<file path="src/rtl/cpu_types_pkg.sv">
// Shared types for the five-stage MIPS core: data widths, register index,
// hazard-unit FSM states and the bundle of pipeline-register control strobes.
package cpu_types_pkg;

    localparam int WORD_W = 32;
    localparam int REG_W  = 5;

    typedef logic [WORD_W-1:0] word_t;
    typedef logic [REG_W-1:0]  reg_idx_t;

    localparam word_t    WORD_MAX = 32'hFFFF_FFFF;
    localparam reg_idx_t REG_ZERO = 5'd0;

    // RUN: normal flow, DWAIT: waiting on data memory, HALTED: drained and stopped
    typedef enum logic [1:0] {
        RUN    = 2'd0,
        DWAIT  = 2'd1,
        HALTED = 2'd2
    } hazard_state_t;

    // Every control strobe the hazard unit drives, in one packed bundle
    typedef struct packed {
        logic pc_wen;
        logic ifid_wen;
        logic idex_wen;
        logic exmem_wen;
        logic memwb_wen;
        logic ifid_flush;
        logic idex_flush;
        logic exmem_flush;
        logic memwb_flush;
        logic halted;
    } pipe_ctrl_t;

    // Nothing moves, nothing is flushed
    localparam pipe_ctrl_t CTRL_IDLE = '{
        pc_wen: 1'b0, ifid_wen: 1'b0, idex_wen: 1'b0, exmem_wen: 1'b0, memwb_wen: 1'b0,
        ifid_flush: 1'b0, idex_flush: 1'b0, exmem_flush: 1'b0, memwb_flush: 1'b0,
        halted: 1'b0};

    // Whole pipeline advances, no bubbles
    localparam pipe_ctrl_t CTRL_ADVANCE = '{
        pc_wen: 1'b1, ifid_wen: 1'b1, idex_wen: 1'b1, exmem_wen: 1'b1, memwb_wen: 1'b1,
        ifid_flush: 1'b0, idex_flush: 1'b0, exmem_flush: 1'b0, memwb_flush: 1'b0,
        halted: 1'b0};

    // Halt reached EX/MEM: freeze PC, squash everything younger, let halt retire
    localparam pipe_ctrl_t CTRL_HALT_DRAIN = '{
        pc_wen: 1'b0, ifid_wen: 1'b1, idex_wen: 1'b1, exmem_wen: 1'b1, memwb_wen: 1'b1,
        ifid_flush: 1'b1, idex_flush: 1'b1, exmem_flush: 1'b1, memwb_flush: 1'b0,
        halted: 1'b0};

    // Stopped core: hold everything and report halted
    localparam pipe_ctrl_t CTRL_HALTED = '{
        pc_wen: 1'b0, ifid_wen: 1'b0, idex_wen: 1'b0, exmem_wen: 1'b0, memwb_wen: 1'b0,
        ifid_flush: 1'b0, idex_flush: 1'b0, exmem_flush: 1'b0, memwb_flush: 1'b0,
        halted: 1'b1};

    // Taken branch / jump: load new PC, squash the three wrong-path instructions
    localparam pipe_ctrl_t CTRL_REDIRECT = '{
        pc_wen: 1'b1, ifid_wen: 1'b1, idex_wen: 1'b1, exmem_wen: 1'b1, memwb_wen: 1'b1,
        ifid_flush: 1'b1, idex_flush: 1'b1, exmem_flush: 1'b1, memwb_flush: 1'b0,
        halted: 1'b0};

    // Load-use: hold PC and IF/ID, inject one bubble into ID/EX
    localparam pipe_ctrl_t CTRL_LOAD_USE = '{
        pc_wen: 1'b0, ifid_wen: 1'b0, idex_wen: 1'b1, exmem_wen: 1'b1, memwb_wen: 1'b1,
        ifid_flush: 1'b0, idex_flush: 1'b1, exmem_flush: 1'b0, memwb_flush: 1'b0,
        halted: 1'b0};

    // Fetch miss: hold PC, push a bubble into IF/ID, downstream keeps draining
    localparam pipe_ctrl_t CTRL_FETCH_MISS = '{
        pc_wen: 1'b0, ifid_wen: 1'b1, idex_wen: 1'b1, exmem_wen: 1'b1, memwb_wen: 1'b1,
        ifid_flush: 1'b1, idex_flush: 1'b0, exmem_flush: 1'b0, memwb_flush: 1'b0,
        halted: 1'b0};

endpackage

</file>
<file path="src/rtl/sat_counter32.sv">
// 32-bit event counter that counts enabled cycles and sticks at all-ones.
// Cleared asynchronously by the active-low reset.
module sat_counter32
    import cpu_types_pkg::*;
(
    input  logic  clk,
    input  logic  rst_n,
    input  logic  en,
    output word_t count
);

    word_t count_r;

    // Count enabled cycles, holding once the maximum is reached
    always_ff @(posedge clk or negedge rst_n) begin
        if (!rst_n) begin
            count_r <= 32'd0;
        end else if (en && (count_r != WORD_MAX)) begin
            count_r <= count_r + 32'd1;
        end else begin
            count_r <= count_r;
        end
    end

    assign count = count_r;

endmodule

</file>
<file path="src/rtl/hazard_unit.sv">
// Pipeline control for the five-stage MIPS core. Produces the advance (wen)
// and bubble (flush) strobes for every pipeline register and the PC write
// enable, tracks data-memory waits and halt, and keeps two saturating
// performance counters (stall cycles and redirects).
module hazard_unit
    import cpu_types_pkg::*;
(
    input  logic     CLK,
    input  logic     nRST,
    input  logic     ihit,
    input  logic     dhit,
    input  reg_idx_t ifid_rs,
    input  reg_idx_t ifid_rt,
    input  logic     idex_memread,
    input  reg_idx_t idex_rt,
    input  logic     exmem_memread,
    input  logic     exmem_memwrite,
    input  logic     exmem_branch,
    input  logic     exmem_zero,
    input  logic     exmem_jump,
    input  logic     exmem_halt,
    output logic     pc_wen,
    output logic     ifid_wen,
    output logic     idex_wen,
    output logic     exmem_wen,
    output logic     memwb_wen,
    output logic     ifid_flush,
    output logic     idex_flush,
    output logic     exmem_flush,
    output logic     memwb_flush,
    output logic     halted,
    output word_t    stall_cycles,
    output word_t    flush_events
);

    hazard_state_t state_r;
    hazard_state_t next_state_s;

    logic       data_wait_s;
    logic       redirect_s;
    logic       load_use_s;
    logic       fetch_miss_s;
    logic       stall_inc_s;
    logic       flush_inc_s;
    pipe_ctrl_t ctrl_s;

    // Raw hazard conditions seen by the pipeline this cycle
    always_comb begin
        data_wait_s  = (exmem_memread | exmem_memwrite) & ~dhit;
        redirect_s   = exmem_jump | (exmem_branch & exmem_zero);
        // $0 is never a real dependency, so a load targeting it never stalls
        load_use_s   = idex_memread & (idex_rt != REG_ZERO) &
                       ((idex_rt == ifid_rs) | (idex_rt == ifid_rt));
        fetch_miss_s = ~ihit;
    end

    // FSM state register; reset lands in RUN from any state
    always_ff @(posedge CLK or negedge nRST) begin
        if (!nRST) begin
            state_r <= RUN;
        end else begin
            state_r <= next_state_s;
        end
    end

    // FSM next state: halt is sticky, a pending data access parks in DWAIT
    always_comb begin
        next_state_s = state_r;
        case (state_r)
            RUN, DWAIT: begin
                if (exmem_halt) begin
                    next_state_s = HALTED;
                end else if (data_wait_s) begin
                    next_state_s = DWAIT;
                end else begin
                    next_state_s = RUN;
                end
            end
            HALTED: begin
                next_state_s = HALTED;
            end
            default: begin
                next_state_s = RUN;
            end
        endcase
    end

    // FSM outputs: prioritised strobe selection. DWAIT behaves like RUN once
    // dhit arrives, so both states share the same decision chain.
    always_comb begin
        ctrl_s      = CTRL_IDLE;
        flush_inc_s = 1'b0;
        if (!nRST) begin
            ctrl_s      = CTRL_IDLE;
            flush_inc_s = 1'b0;
        end else begin
            case (state_r)
                HALTED: begin
                    ctrl_s = CTRL_HALTED;
                end
                RUN, DWAIT: begin
                    if (exmem_halt) begin
                        ctrl_s = CTRL_HALT_DRAIN;
                    end else if (data_wait_s) begin
                        // A redirect behind a waiting access stays parked in EX/MEM
                        // and fires (and is counted) only in the dhit cycle
                        ctrl_s = CTRL_IDLE;
                    end else if (redirect_s) begin
                        ctrl_s      = CTRL_REDIRECT;
                        flush_inc_s = 1'b1;
                    end else if (load_use_s) begin
                        ctrl_s = CTRL_LOAD_USE;
                    end else if (fetch_miss_s) begin
                        ctrl_s = CTRL_FETCH_MISS;
                    end else begin
                        ctrl_s = CTRL_ADVANCE;
                    end
                end
                default: begin
                    ctrl_s = CTRL_IDLE;
                end
            endcase
        end
    end

    // Stall accounting: any live (non-halted) cycle that holds the PC
    always_comb begin
        if (nRST && (state_r != HALTED)) begin
            stall_inc_s = ~ctrl_s.pc_wen;
        end else begin
            stall_inc_s = 1'b0;
        end
    end

    sat_counter32 u_stall_ctr (
        .clk   (CLK),
        .rst_n (nRST),
        .en    (stall_inc_s),
        .count (stall_cycles)
    );

    sat_counter32 u_flush_ctr (
        .clk   (CLK),
        .rst_n (nRST),
        .en    (flush_inc_s),
        .count (flush_events)
    );

    assign pc_wen      = ctrl_s.pc_wen;
    assign ifid_wen    = ctrl_s.ifid_wen;
    assign idex_wen    = ctrl_s.idex_wen;
    assign exmem_wen   = ctrl_s.exmem_wen;
    assign memwb_wen   = ctrl_s.memwb_wen;
    assign ifid_flush  = ctrl_s.ifid_flush;
    assign idex_flush  = ctrl_s.idex_flush;
    assign exmem_flush = ctrl_s.exmem_flush;
    assign memwb_flush = ctrl_s.memwb_flush;
    assign halted      = ctrl_s.halted;

endmodule

</file>
<file path="config.mk">
export PLATFORM = asap7
export DESIGN_NAME = hazard_unit
export DESIGN_NICKNAME = d
export VERILOG_FILES = /design/src/rtl/cpu_types_pkg.sv /design/src/rtl/sat_counter32.sv /design/src/rtl/hazard_unit.sv
export SDC_FILE = /design/constraint.sdc
export NUM_CORES = 1
export LEC_CHECK = 0
export BUFFER_PORTS_ARGS = -buffer_cell BUFx4_ASAP7_75t_R
export CORE_MARGIN = 2
export CORE_UTILIZATION = 40
export CORNER = TC
export CTS_CLUSTER_DIAMETER = 40
export DETAILED_ROUTE_END_ITERATION = 10
export PLACE_DENSITY_LB_ADDON = 0.2
export RECOVER_POWER = 25
export SKIP_CTS_REPAIR_TIMING = 1
export SYNTH_ARGS = -nofsm -noshare
export SYNTH_HDL_FRONTEND = slang
export SYNTH_HIERARCHICAL = 1
export SYNTH_MINIMUM_KEEP_SIZE = 0
export SYNTH_SLANG_ARGS = --single-unit
</file>
<file path="constraint.sdc">
# times in ps, capacitances in fF
create_clock -name CLK -period 1230 [get_ports CLK]
set_input_delay 246 -clock CLK [delete_from_list [all_inputs] [get_ports CLK]]
set_output_delay 246 -clock CLK [all_outputs]
set_load 2 [all_outputs]
</file>
Word level (Yosys, flattened, before mapping)
Index checks and enable logic that the tools add are counted.
{"block": "classes", "n_addsub": 2, "eq_ne": 7, "mux": 16, "n_bitwise": 9, "n_reduce_logical": 6}
{"cell": "$add A32 B1 Y32 const B", "n": 2}
{"cell": "$ne A32 B32 Y1 const B", "n": 2}
{"cell": "$mux W10", "n": 6}
{"cell": "$pmux W10 S2", "n": 1}
{"cell": "$eq A5 B5 Y1", "n": 2}
{"cell": "$mux W1", "n": 7}
{"cell": "$reduce_bool A5 Y1", "n": 1}
{"cell": "$and A1 B1 Y1", "n": 4}
{"cell": "$pmux W2 S2", "n": 1}
{"cell": "$logic_and A1 B1 Y1", "n": 3}
{"cell": "$or A1 B1 Y1", "n": 3}
{"cell": "$eq A2 B1 Y1 const B", "n": 1}
{"cell": "$eq A2 B2 Y1 const B", "n": 1}
{"cell": "$logic_not A2 Y1", "n": 1}
{"cell": "$mux W2", "n": 1}
{"cell": "$ne A2 B2 Y1 const B", "n": 1}
{"cell": "$not A1 Y1", "n": 2}
{"cell": "$reduce_or A2 Y1", "n": 1}
{"block": "totals", "ff_bits": 66, "in_bits": 26, "output_inout_bits": 74, "elab_cells": 43}

Depth between registers and ports, before layout
Gate-level depths: netlist of the first run.
{"block": "logic_depth", "depth_word": 12, "mapped_depth": 10, "ltp_nobuf": 9}

Cells and area by module
Netlist of the first run, hierarchy kept.
{"mod": "sat_counter32", "instances": 2, "cells_per_inst": 177, "area_each_um2": 25.661, "seq_area_each_um2": 12.131}
{"mod": "hazard_unit", "instances": 1, "cells_per_inst": 49, "area_each_um2": 5.657, "seq_area_each_um2": 0.758}

Worst setup path before layout of the first run
Ideal clock, no wire load.
{"block": "synth_timing", "path_kind": "input port to output port", "from": "input port ifid_rs[1]", "to": "output port pc_wen", "t_arrival_ps": 378.2, "required_time_ps": 984.0, "path_slack_ps": 605.8, "stages": 4, "n_path_buf": 0, "cell_sequence": "XOR2x2 -> OR5x1 -> AO221x1 -> AND2x2"}
{"block": "synth_via", "elab_chain_len": 9}
{"item": "from (decl)", "line": "hazard_unit.sv:12", "rtl": "input reg_idx_t ifid_rs,"}
{"item": "$eq A5 B5 Y1", "line": "hazard_unit.sv:53", "rtl": "((idex_rt == ifid_rs) | (idex_rt == ifid_rt));"}
{"item": "$or A1 B1 Y1", "line": "hazard_unit.sv:53"}
{"item": "$and A1 B1 Y1", "line": "hazard_unit.sv:52", "rtl": "load_use_s = idex_memread & (idex_rt != REG_ZERO) &"}
{"item": "$mux W10", "line": "hazard_unit.sv:111", "rtl": "end else if (load_use_s) begin"}
{"item": "$mux W10", "line": "hazard_unit.sv:108", "rtl": "end else if (redirect_s) begin"}
{"item": "$mux W10", "line": "hazard_unit.sv:104", "rtl": "end else if (data_wait_s) begin"}
{"item": "$mux W10", "line": "hazard_unit.sv:102", "rtl": "if (exmem_halt) begin"}
{"item": "$pmux W10 S2", "line": "hazard_unit.sv:97", "rtl": "case (state_r)"}
{"item": "$mux W10", "line": "hazard_unit.sv:93", "rtl": "if (!nRST) begin"}
{"item": "to (decl)", "line": "hazard_unit.sv:22", "rtl": "output logic pc_wen,"}
No other way between the ends.

Final worst setup path of the first run
{"block": "layout_timing", "from": "input port nRST", "to": "output port pc_wen"}
{"block": "layout_via", "elab_chain_len": 1}
{"item": "from (decl)", "line": "hazard_unit.sv:9", "rtl": "input logic nRST,"}
{"item": "$mux W10", "line": "hazard_unit.sv:93"}
No other way between the ends.

==> flow_summary.yaml, run 1 <==
outcome:
  status: "completed"
floorplan:
  die-area_um2: 253.9
  std_cell_rows: 43
  fp.dieW_um: 15.94
  die_h_um: 15.94
  start_util_pct: 41.31
  core_area_um2: 137.9
  pin_count: 100
critical_path:
  cp_num_cells: 6
  critPathArrivalTime_ps: 564
  crit_path_end_kind: "output pin"
  cp_slowest_cell: "BUFx2"
  reg2reg_depth: 9
  critPathMaxFanout: 69
  critPathTopFamily: "buffers and inverters"
  crit_required_ps: 984
  crit_type: "in2out"
  cp_cell_sequence: "BUFx2, AND2x2, OA211x2, AO221x1, AND2x2, BUFx4"
  start_kind: "input pin"
  critPathBufInv: 2
  timing.critical_path.mode_cell: "AND2x2"
  slowest_delay_ps: 96
drt:
  viasPerCell: 6.668
  num_vias: 4341
  drc: 0
  wirelength_mm: 1.309
  dr.pass1.iters: 4
  wire_per_inst_um: 2.011
  dr.first_iter.drc_count: 74
  postRouteAntennaNets: 0
final_layout:
  n_antenna_cell: 0
  syn_to_final_growth_pct: 27.81
  layout_common_cells: "BUFx4, INVx1, DFFASRHQNx1, TIEHIx1, OR4x1"
  final_common_cell: "BUFx4"
  fillCellCount: 787
  stdcell_area_um2: 72.83
  drive_above_1_share_pct: 33.98
  final_net_count: 586
pwr:
  netSwitchingFraction_pct: 32.19
  power_switching_mw: 0.05202
  p_per_area_mw_per_mm2: 2219
  power.internal_mw: 0.1096
  vdd_drop_max_mv: 0.5974
  combPwrFrac_pct: 29.6
  p_clk_share_pct: 28.6
  power.leakage_nw: 59.69
  sequentialPowerShare_pct: 41.8
sta:
  timing.setup.tns_ps: 0
  hold-worst-slack_ps: 61.83
  drv_slew: 0
  min_period_ps: 810.2
  fmax_mhz: 1234
  hold_viol_final: 0
  max_slew_margin_pct: 1.097
  rsz0062_at_grt: "no"
  min_period_over_period_pct: 65.87
  setup_slack_ps: 419.8
  skew_ps: 4.243
  max_slew.worst_pin.slew_ps: 316.5
  setup_viol: 0
global_routing:
  grt_max_degree: 70
  grt_pass1_vias: 3992
  grt_remaining_overflow: 0
  track_usage_pct: 6.296
  grt_pass1_wl_mm: 2.057
synthesis:
  synth_cell_type_count: 29
  netlist_area_um2: 56.98
  syn-instance-count: 403
  synth-seq-area-share_pct: 43.91
  synthTopCellsByArea: "DFFASRHQNx1, OR4x1, XNOR2x2"
  ys_warn_count: 34
  synth_top_cell_by_area: "DFFASRHQNx1"
  synth_top_area_share_pct: 43.91
  post_synth.cell_area_avg_um2: 0.1414
  synth-seq-cells: 66
cts:
  cts_buffers: 9
  cts.clk_slew.worst_paths_ps: 22
  cts_tree: "done"
  cts_max_path_buffers: 2
  root_buffer: "BUFx4"
  worstSkewPairLatency_ps: 62
  cts_max_level: 3
  cts_num_sinks: 66
place:
  port_buffers: 98
  place_congestion: 0.5738
  placed_area_um2: 71.09
  dpl.hpwl_mm: 1.029
  place_ws_ps: 486.4
worst_hold_path:
  hold_path_depth: 1
  hold_class: "reg2reg"
flow_run:
  drv_cap: 0
final timing paths:
check	startpoint	to	slack, ps
setup / recovery	nRST	pc_wen	420
hold / removal	u_stall_ctr/count[4]$_DFFE_PN0P_	u_stall_ctr/count[4]$_DFFE_PN0P_	62
setup reg to reg	state_r[1]$_DFF_PN0_	u_stall_ctr/count[26]$_DFFE_PN0P_	814
hold reg to reg	u_stall_ctr/count[4]$_DFFE_PN0P_	u_stall_ctr/count[4]$_DFFE_PN0P_	62
max in group asynchronous	nRST	u_stall_ctr/count[11]$_DFFE_PN0P_	923
min in group asynchronous	nRST	u_stall_ctr/count[27]$_DFFE_PN0P_	236
power groups by stage:
stage | registers [mW] | logic [mW] | clock network (mW)
after floorplan | 0.0664 | 0.0302 | 0
after global placement | 0.0688 | 0.0480 | 0
after detailed placement | 0.0690 | 0.0482 | 0
after CTS | 0.0676 | 0.0485 | 0.0471
after global routing | 0.0684 | 0.0503 | 0.0490
final | 0.0676 | 0.0478 | 0.0462
cell type report:
class	count	area, µm²	share of cell area, %
Multi-Input combinational cell	245	27.44	37.68
Sequential cell	66	25.02	34.35
Tap cell	86	2.508	3.443
Inverter	73	3.193	4.384
Tie cell	67	2.931	4.024
Clock buffer	15	1.691	2.322
Timing Repair Buffer	98	9.973	13.69
Clock inverter	1	0.07290	0.1001
worst reg2reg max path: stages (launching register included):
cell	delay, ps
DFFASRHQNx1	67
AND2x2	28
OA211x2	40
AO221x1	34
AOI211x1	21
INVx1	26
OR3x1	61
OR4x1	59
OR4x1	47
AOI21x1	15
cell families after synthesis:
family,Yosys count,synth area share (%)
AO/OA/AOI/OAI,48,9.647
XOR/XNOR,40,11.31
buffers and inverters,88,7.625
flip-flops,66,43.91
other,4,0.3071
AND/OR/NAND/NOR,157,27.20
metrics by stage:
stage / utilization (%) / std cells / power, mW
CTS: 52.82 / 651 / 0.1632
floorplan: - / 466 / 0.09662
detailed placement: 51.54 / 635 / 0.1172
global placement: 51.54 / 635 / 0.1168
finish: 52.80 / 651 / 0.1616
global route: 52.80 / 651 / 0.1677
Yosys cell counts (all sizes together):
cell and number:
AND2 11, AND3 3, AND4 2, AND5 2, AO21 9, AO221 1, AOI21 15, AOI211 1
AOI22 4, BUF 15, DFFASRHQN 66, INV 73, NAND2 1, NOR2 23, NOR3 4, OA21 14
OA211 1, OA22 2, OA31 1, OR2 11, OR3 28, OR4 49, OR5 23, TIEHI 3
TIELO 1, XNOR2 30, XOR2 10
flip-flops by register name, summed over array words and instances (netlist names):
signal and count:
state_r 2, u_flush_ctr/count 32, u_stall_ctr/count 32
layer usage:
| metal | wire (µm) | global-route usage (%) | vias to the layer above |
|---|---|---|---|
| M2 | 510 | 14.11 | 2388 |
| M5 | 46 | 1.886 | 0 |
| M3 | 579 | 11.22 | 263 |
| M4 | 172 | 3.887 | 55 |
| M6 | 0 | 0 | 0 |
| M7 | 0 | 0 | - |
| M1 | - | - | 1635 |
No activity file was read; power rests on OpenSTA's default activity.
==> run 2, diff against run 1 <==
ABC_AREA = 1   (was unset)
clock period = 686 ps   (was 1230 ps; I/O delays follow)
==> flow_summary.yaml, run 2 <==
final_layout:
  final_common_cell: "NAND2x1"
  drive_above_1_share_pct: 26.21
  layout_common_cells: "NAND2x1, NOR2x1, BUFx4"
  final_net_count: 845
  n_antenna_cell: 0
  syn_to_final_growth_pct: 20.34
  stdcell_area_um2: 99.63
  stdcell_count: 928
drt:
  drc: 0
  postRouteAntennaNets: 0
  m3_length_um: 837
  viasPerCell: 6.251
  routed-wl-m4_um: 217
  wl_m2_um: 783
  dr.pass1.iters: 4
  wirelength_mm: 1.879
  num_vias: 5801
  dr.first_iter.drc_count: 97
  wire_per_inst_um: 2.025
critical_path:
  crit_path_end_kind: "output pin"
  critPathArrivalTime_ps: 364
  start_kind: "input pin"
  critPathMaxFanout: 30
  crit_required_ps: 549
  crit_type: "in2out"
sta:
  min_period_ps: 501.2
  max_slew_margin_pct: 25.84
  hold_viol_final: 0
  fmax_mhz: 1995
  setup_viol: 0
  timing.setup.tns_ps: 0
  drv_slew: 0
  rsz0062_at_grt: "no"
  min_period_over_period_pct: 73.06
  setup_slack_ps: 184.8
  max_slew.worst_pin.slew_ps: 237.3
  skew_ps: 4.757
synthesis:
  synth-seq-area-share_pct: 30.22
  synth-main-ff-cell: "DFFASRHQNx1"
  netlist_area_um2: 82.79
  ys_warn_count: 34
  synth_compound_area_share_pct: 8.735
  synth-seq-cells: 66
  synth_comb_area_leader: "simple AND/OR/NAND/NOR gates"
  synth_xor_area_share_pct: 11.20
  synth_fa_ha_area_share_pct: 0
  synth_top_cell_by_area: "DFFASRHQNx1"
  post_synth.cell_area_avg_um2: 0.1260
  synth_commonest_cells: "NAND2x1, NOR2x1, INVx1"
  synth_most_common_cell: "NAND2x1"
  synthTopCellsByArea: "DFFASRHQNx1, NAND2x1, NOR2x1"
  synth_top_area_share_pct: 30.22
  synth_cell_type_count: 30
  ys_async_sr_fraction_pct: 100.0
  synth_simple_gate_area_share_pct: 43.43
  syn-instance-count: 657
floorplan:
  std_cell_rows: 52
  start_util_pct: 41.20
  die-area_um2: 338.0
  pin_count: 100
  core_area_um2: 200.9
  die_h_um: 18.39
  fp.dieW_um: 18.39
place:
  place_congestion: 0.5851
  dp.cells: 912
  port_buffers: 98
  placed_area_um2: 97.63
  place_ws_ps: 161.4
  dpl.hpwl_mm: 1.583
cts:
  cts_max_level: 3
  root_buffer: "BUFx4"
  worstSkewPairLatency_ps: 64
  cts_max_path_buffers: 2
  cts_num_sinks: 66
  cts_buffers: 9
  cts_tree: "done"
  cts.clk_slew.worst_paths_ps: 22
global_routing:
  grt_pass1_wl_mm: 2.932
  grt_pass1_vias: 5451
  grt_max_degree: 41
  grt_remaining_overflow: 0
  track_usage_pct: 6.735
pwr:
  total_power_mw: 0.3595
  vdd_drop_max_mv: 0.8728
  p_per_area_mw_per_mm2: 3608
  power.leakage_nw: 79.91
outcome:
  status: "completed"
flow_run:
  drv_cap: 0
worst_hold_path:
  hold_class: "reg2reg"
-- run 2: path summary, 6_finish.rpt --
| check | from | endpoint | slack, ps | depth (start not counted) |
|---|---|---|---|---|
| worst max-delay path | nRST | ifid_flush | 185 | 7 |
| worst min-delay path | u_stall_ctr/count[31]$_DFFE_PN0P_ | u_stall_ctr/count[31]$_DFFE_PN0P_ | 63 | 1 |
| worst max register to register | state_r[1]$_DFF_PN0_ | u_stall_ctr/count[13]$_DFFE_PN0P_ | 293 | 10 |
| worst min register to register | u_stall_ctr/count[31]$_DFFE_PN0P_ | u_stall_ctr/count[31]$_DFFE_PN0P_ | 63 | 1 |
| max in group asynchronous | nRST | u_stall_ctr/count[21]$_DFFE_PN0P_ | 441 | 2 |
| min in group asynchronous | nRST | u_stall_ctr/count[30]$_DFFE_PN0P_ | 96 | 1 |
-- run 2: logic make-up after synthesis --
| kind of cell | after synthesis |
|---|---|
| AND/OR/NAND/NOR | 363 |
| buffers and inverters | 104 |
| flip-flops | 66 |
| AO/OA/AOI/OAI | 63 |
| XOR/XNOR | 57 |
| other | 4 |
-- run 2: power by group --
part	switching [mW]	internal (mW)	total, mW
logic	0.0831	0.0620	0.145
registers	0.0205	0.0980	0.119
clock network	0.0432	0.0526	0.0958
-- run 2: through the flow --
| stage | utilization (%) | hold slack [ps] |
|---|---|---|
| floorplan | - | 59.03 |
| detailed placement | 48.59 | 63.41 |
| global route | 49.59 | 66.52 |
| finish | 49.59 | 62.81 |
| CTS | 49.61 | 63.14 |
| global placement | 48.59 | 61.97 |
-- run 2: worst max-delay path, cell delays in order --
cell and delay [ps]:
BUFx2 56, NAND2x1 45, AO21x2 30, INVx1 18
NAND2x1 23, AOI21x1 12, BUFx4 29
-- run 2: layout make-up --
class                           instances  area (µm²)
Clock buffer                           14       1.881
Clock inverter                          2      0.1604
Fill cell                            1077       101.3
Inverter                               93       4.097
Multi-Input combinational cell        483       52.46
Sequential cell                        66       25.02
Tap cell                              104       3.033
Tie cell                               67       2.931
Timing Repair Buffer                   99       10.05
-- run 2: metal layers --
metal / track usage (%) / part of all wire [%] / up-vias
M1: - / - / 2234
M7: 0 / 0 / -
M5: 1.469 / 2.1 / 0
M4: 3.953 / 12 / 44
M2: 15.39 / 42 / 3241
M6: 0 / 0 / 0
M3: 12.27 / 45 / 282
==> run 3, diff against run 2 <==
clock period = 510 ps   (was 686 ps; I/O delays follow)
==> flow_summary.yaml, run 3 (same netlist as run 2, synthesis figures left out) <==
outcome:
  status: "completed"
global_routing:
  track_usage_pct: 6.882
  m3_usage_pct: 12.35
  grt_remaining_overflow: 0
  busiest_layer: "M2"
  grt_pass1_wl_mm: 2.990
  grt_max_degree: 68
  use_m4_pct: 4.079
  m2_usage_pct: 15.90
  grt_pass1_vias: 5565
final_layout:
  final_common_cell: "NAND2x1"
  drive_above_1_share_pct: 26.39
  stdcell_count: 930
  layout_common_cells: "NAND2x1, NOR2x1, BUFx4"
  n_antenna_cell: 0
  syn_to_final_growth_pct: 20.48
  utilization_pct: 49.64
  fillCellCount: 1105
  final_net_count: 847
  stdcell_area_um2: 99.74
flow_run:
  drv_cap: 0
sta:
  fmax_mhz: 2510
  min_period_over_period_pct: 78.12
  drv_slew: 0
  max_slew.worst_pin.slew_ps: 233.0
  rsz0062_at_grt: "no"
  max_slew_margin_pct: 27.18
  min_period_ps: 398.4
  skew_ps: 4.284
  hold-worst-slack_ps: 61.80
  setup_viol: 0
  hold_viol_final: 0
  setup_slack_ps: 111.6
  timing.setup.tns_ps: 0
critical_path:
  crit_path_end_kind: "register"
  critPathBufInv: 2
  cp_cell_sequence: "BUFx4, XOR2x2, NOR2x1, NAND3x1, AOI21x1, OAI21x1, NOR2x2, INVx1, NOR2x1, NAND2x1, NOR2x1, NAND2x1, XOR2x1"
  slowest_delay_ps: 42
  r2r_end: "u_stall_ctr/count[13]$_DFFE_PN0P_"
  cp_slowest_cell: "INVx1"
  critPathMaxFanout: 9
  ff2ff_setup_slack_ps: 123
  crit_type: "in2reg"
  critPathArrivalTime_ps: 442
  critPathTopFamily: "simple AND/OR/NAND/NOR gates"
  timing.critical_path.mode_cell: "NOR2x1"
  start_kind: "input pin"
  reg2reg_depth: 10
  timing.rr.start: "state_r[1]$_DFF_PN0_"
  crit_required_ps: 553
floorplan:
  start_util_pct: 41.20
  std_cell_rows: 52
  die-area_um2: 338.0
  die_h_um: 18.39
  pin_count: 100
  core_area_um2: 200.9
  fp.dieW_um: 18.39
worst_hold_path:
  min_to: "u_stall_ctr/count[31]$_DFFE_PN0P_"
  hold_path_depth: 1
  worstHoldStart: "u_stall_ctr/count[31]$_DFFE_PN0P_"
  hold_class: "reg2reg"
cts:
  root_buffer: "BUFx4"
  cts_num_sinks: 66
  cts_max_level: 3
  cts_buffers: 9
  worstSkewPairLatency_ps: 63
  cts_tree: "done"
  cts_max_path_buffers: 2
  cts.clk_slew.worst_paths_ps: 22
drt:
  wire_per_inst_um: 2.056
  postRouteAntennaNets: 0
  dr.first_iter.drc_count: 77
  drc: 0
  dr.pass1.iters: 4
  viasPerCell: 6.195
  num_vias: 5761
  wirelength_mm: 1.912
pwr:
  total_power_mw: 0.4755
  power.leakage_nw: 80.19
  p_per_area_mw_per_mm2: 4767
  vdd_drop_max_mv: 1.470
place:
  dpl.hpwl_mm: 1.596
  place_congestion: 0.5674
  place_ws_ps: 44.12
  placed_area_um2: 97.86
  port_buffers: 98
  dp.cells: 914
run 3: how the worst max path moves through the flow:
stage,end,startpoint,cells past startpoint
finish,u_stall_ctr/count[13]$_DFFE_PN0P_,idex_rt[2],13
global route,u_stall_ctr/count[13]$_DFFE_PN0P_,idex_rt[2],13
CTS,u_stall_ctr/count[13]$_DFFE_PN0P_,idex_rt[2],13
detailed placement,u_stall_ctr/count[13]$_DFFE_PN0P_,idex_rt[2],13
global placement,u_stall_ctr/count[13]$_DFFE_PN0P_,idex_rt[2],13
floorplan,u_stall_ctr/count[13]$_DFFE_PN0P_,ifid_rs[1],13
run 3: final cells by class:
class	instances	area [µm²]	share of cell area, %
Inverter	93	4.097	4.108
Timing Repair Buffer	101	10.32	10.35
Clock inverter	3	0.2333	0.2339
Multi-Input combinational cell	483	52.46	52.59
Tie cell	67	2.931	2.938
Tap cell	104	3.033	3.040
Clock buffer	13	1.648	1.652
Sequential cell	66	25.02	25.08
run 3: power by group:
part | switching [mW] | internal, mW
registers | 0.0274 | 0.132
clock network | 0.0583 | 0.0618
logic | 0.112 | 0.0839
run 3: layer usage:
metal | vias to the layer above | share of wire (%) | wire length (µm)
M7 | - | 0 | 0
M6 | 0 | 0 | 0
M5 | 0 | 2.1 | 41
M4 | 48 | 12 | 227
M3 | 257 | 44 | 845
M2 | 3220 | 42 | 797
M1 | 2236 | - | -
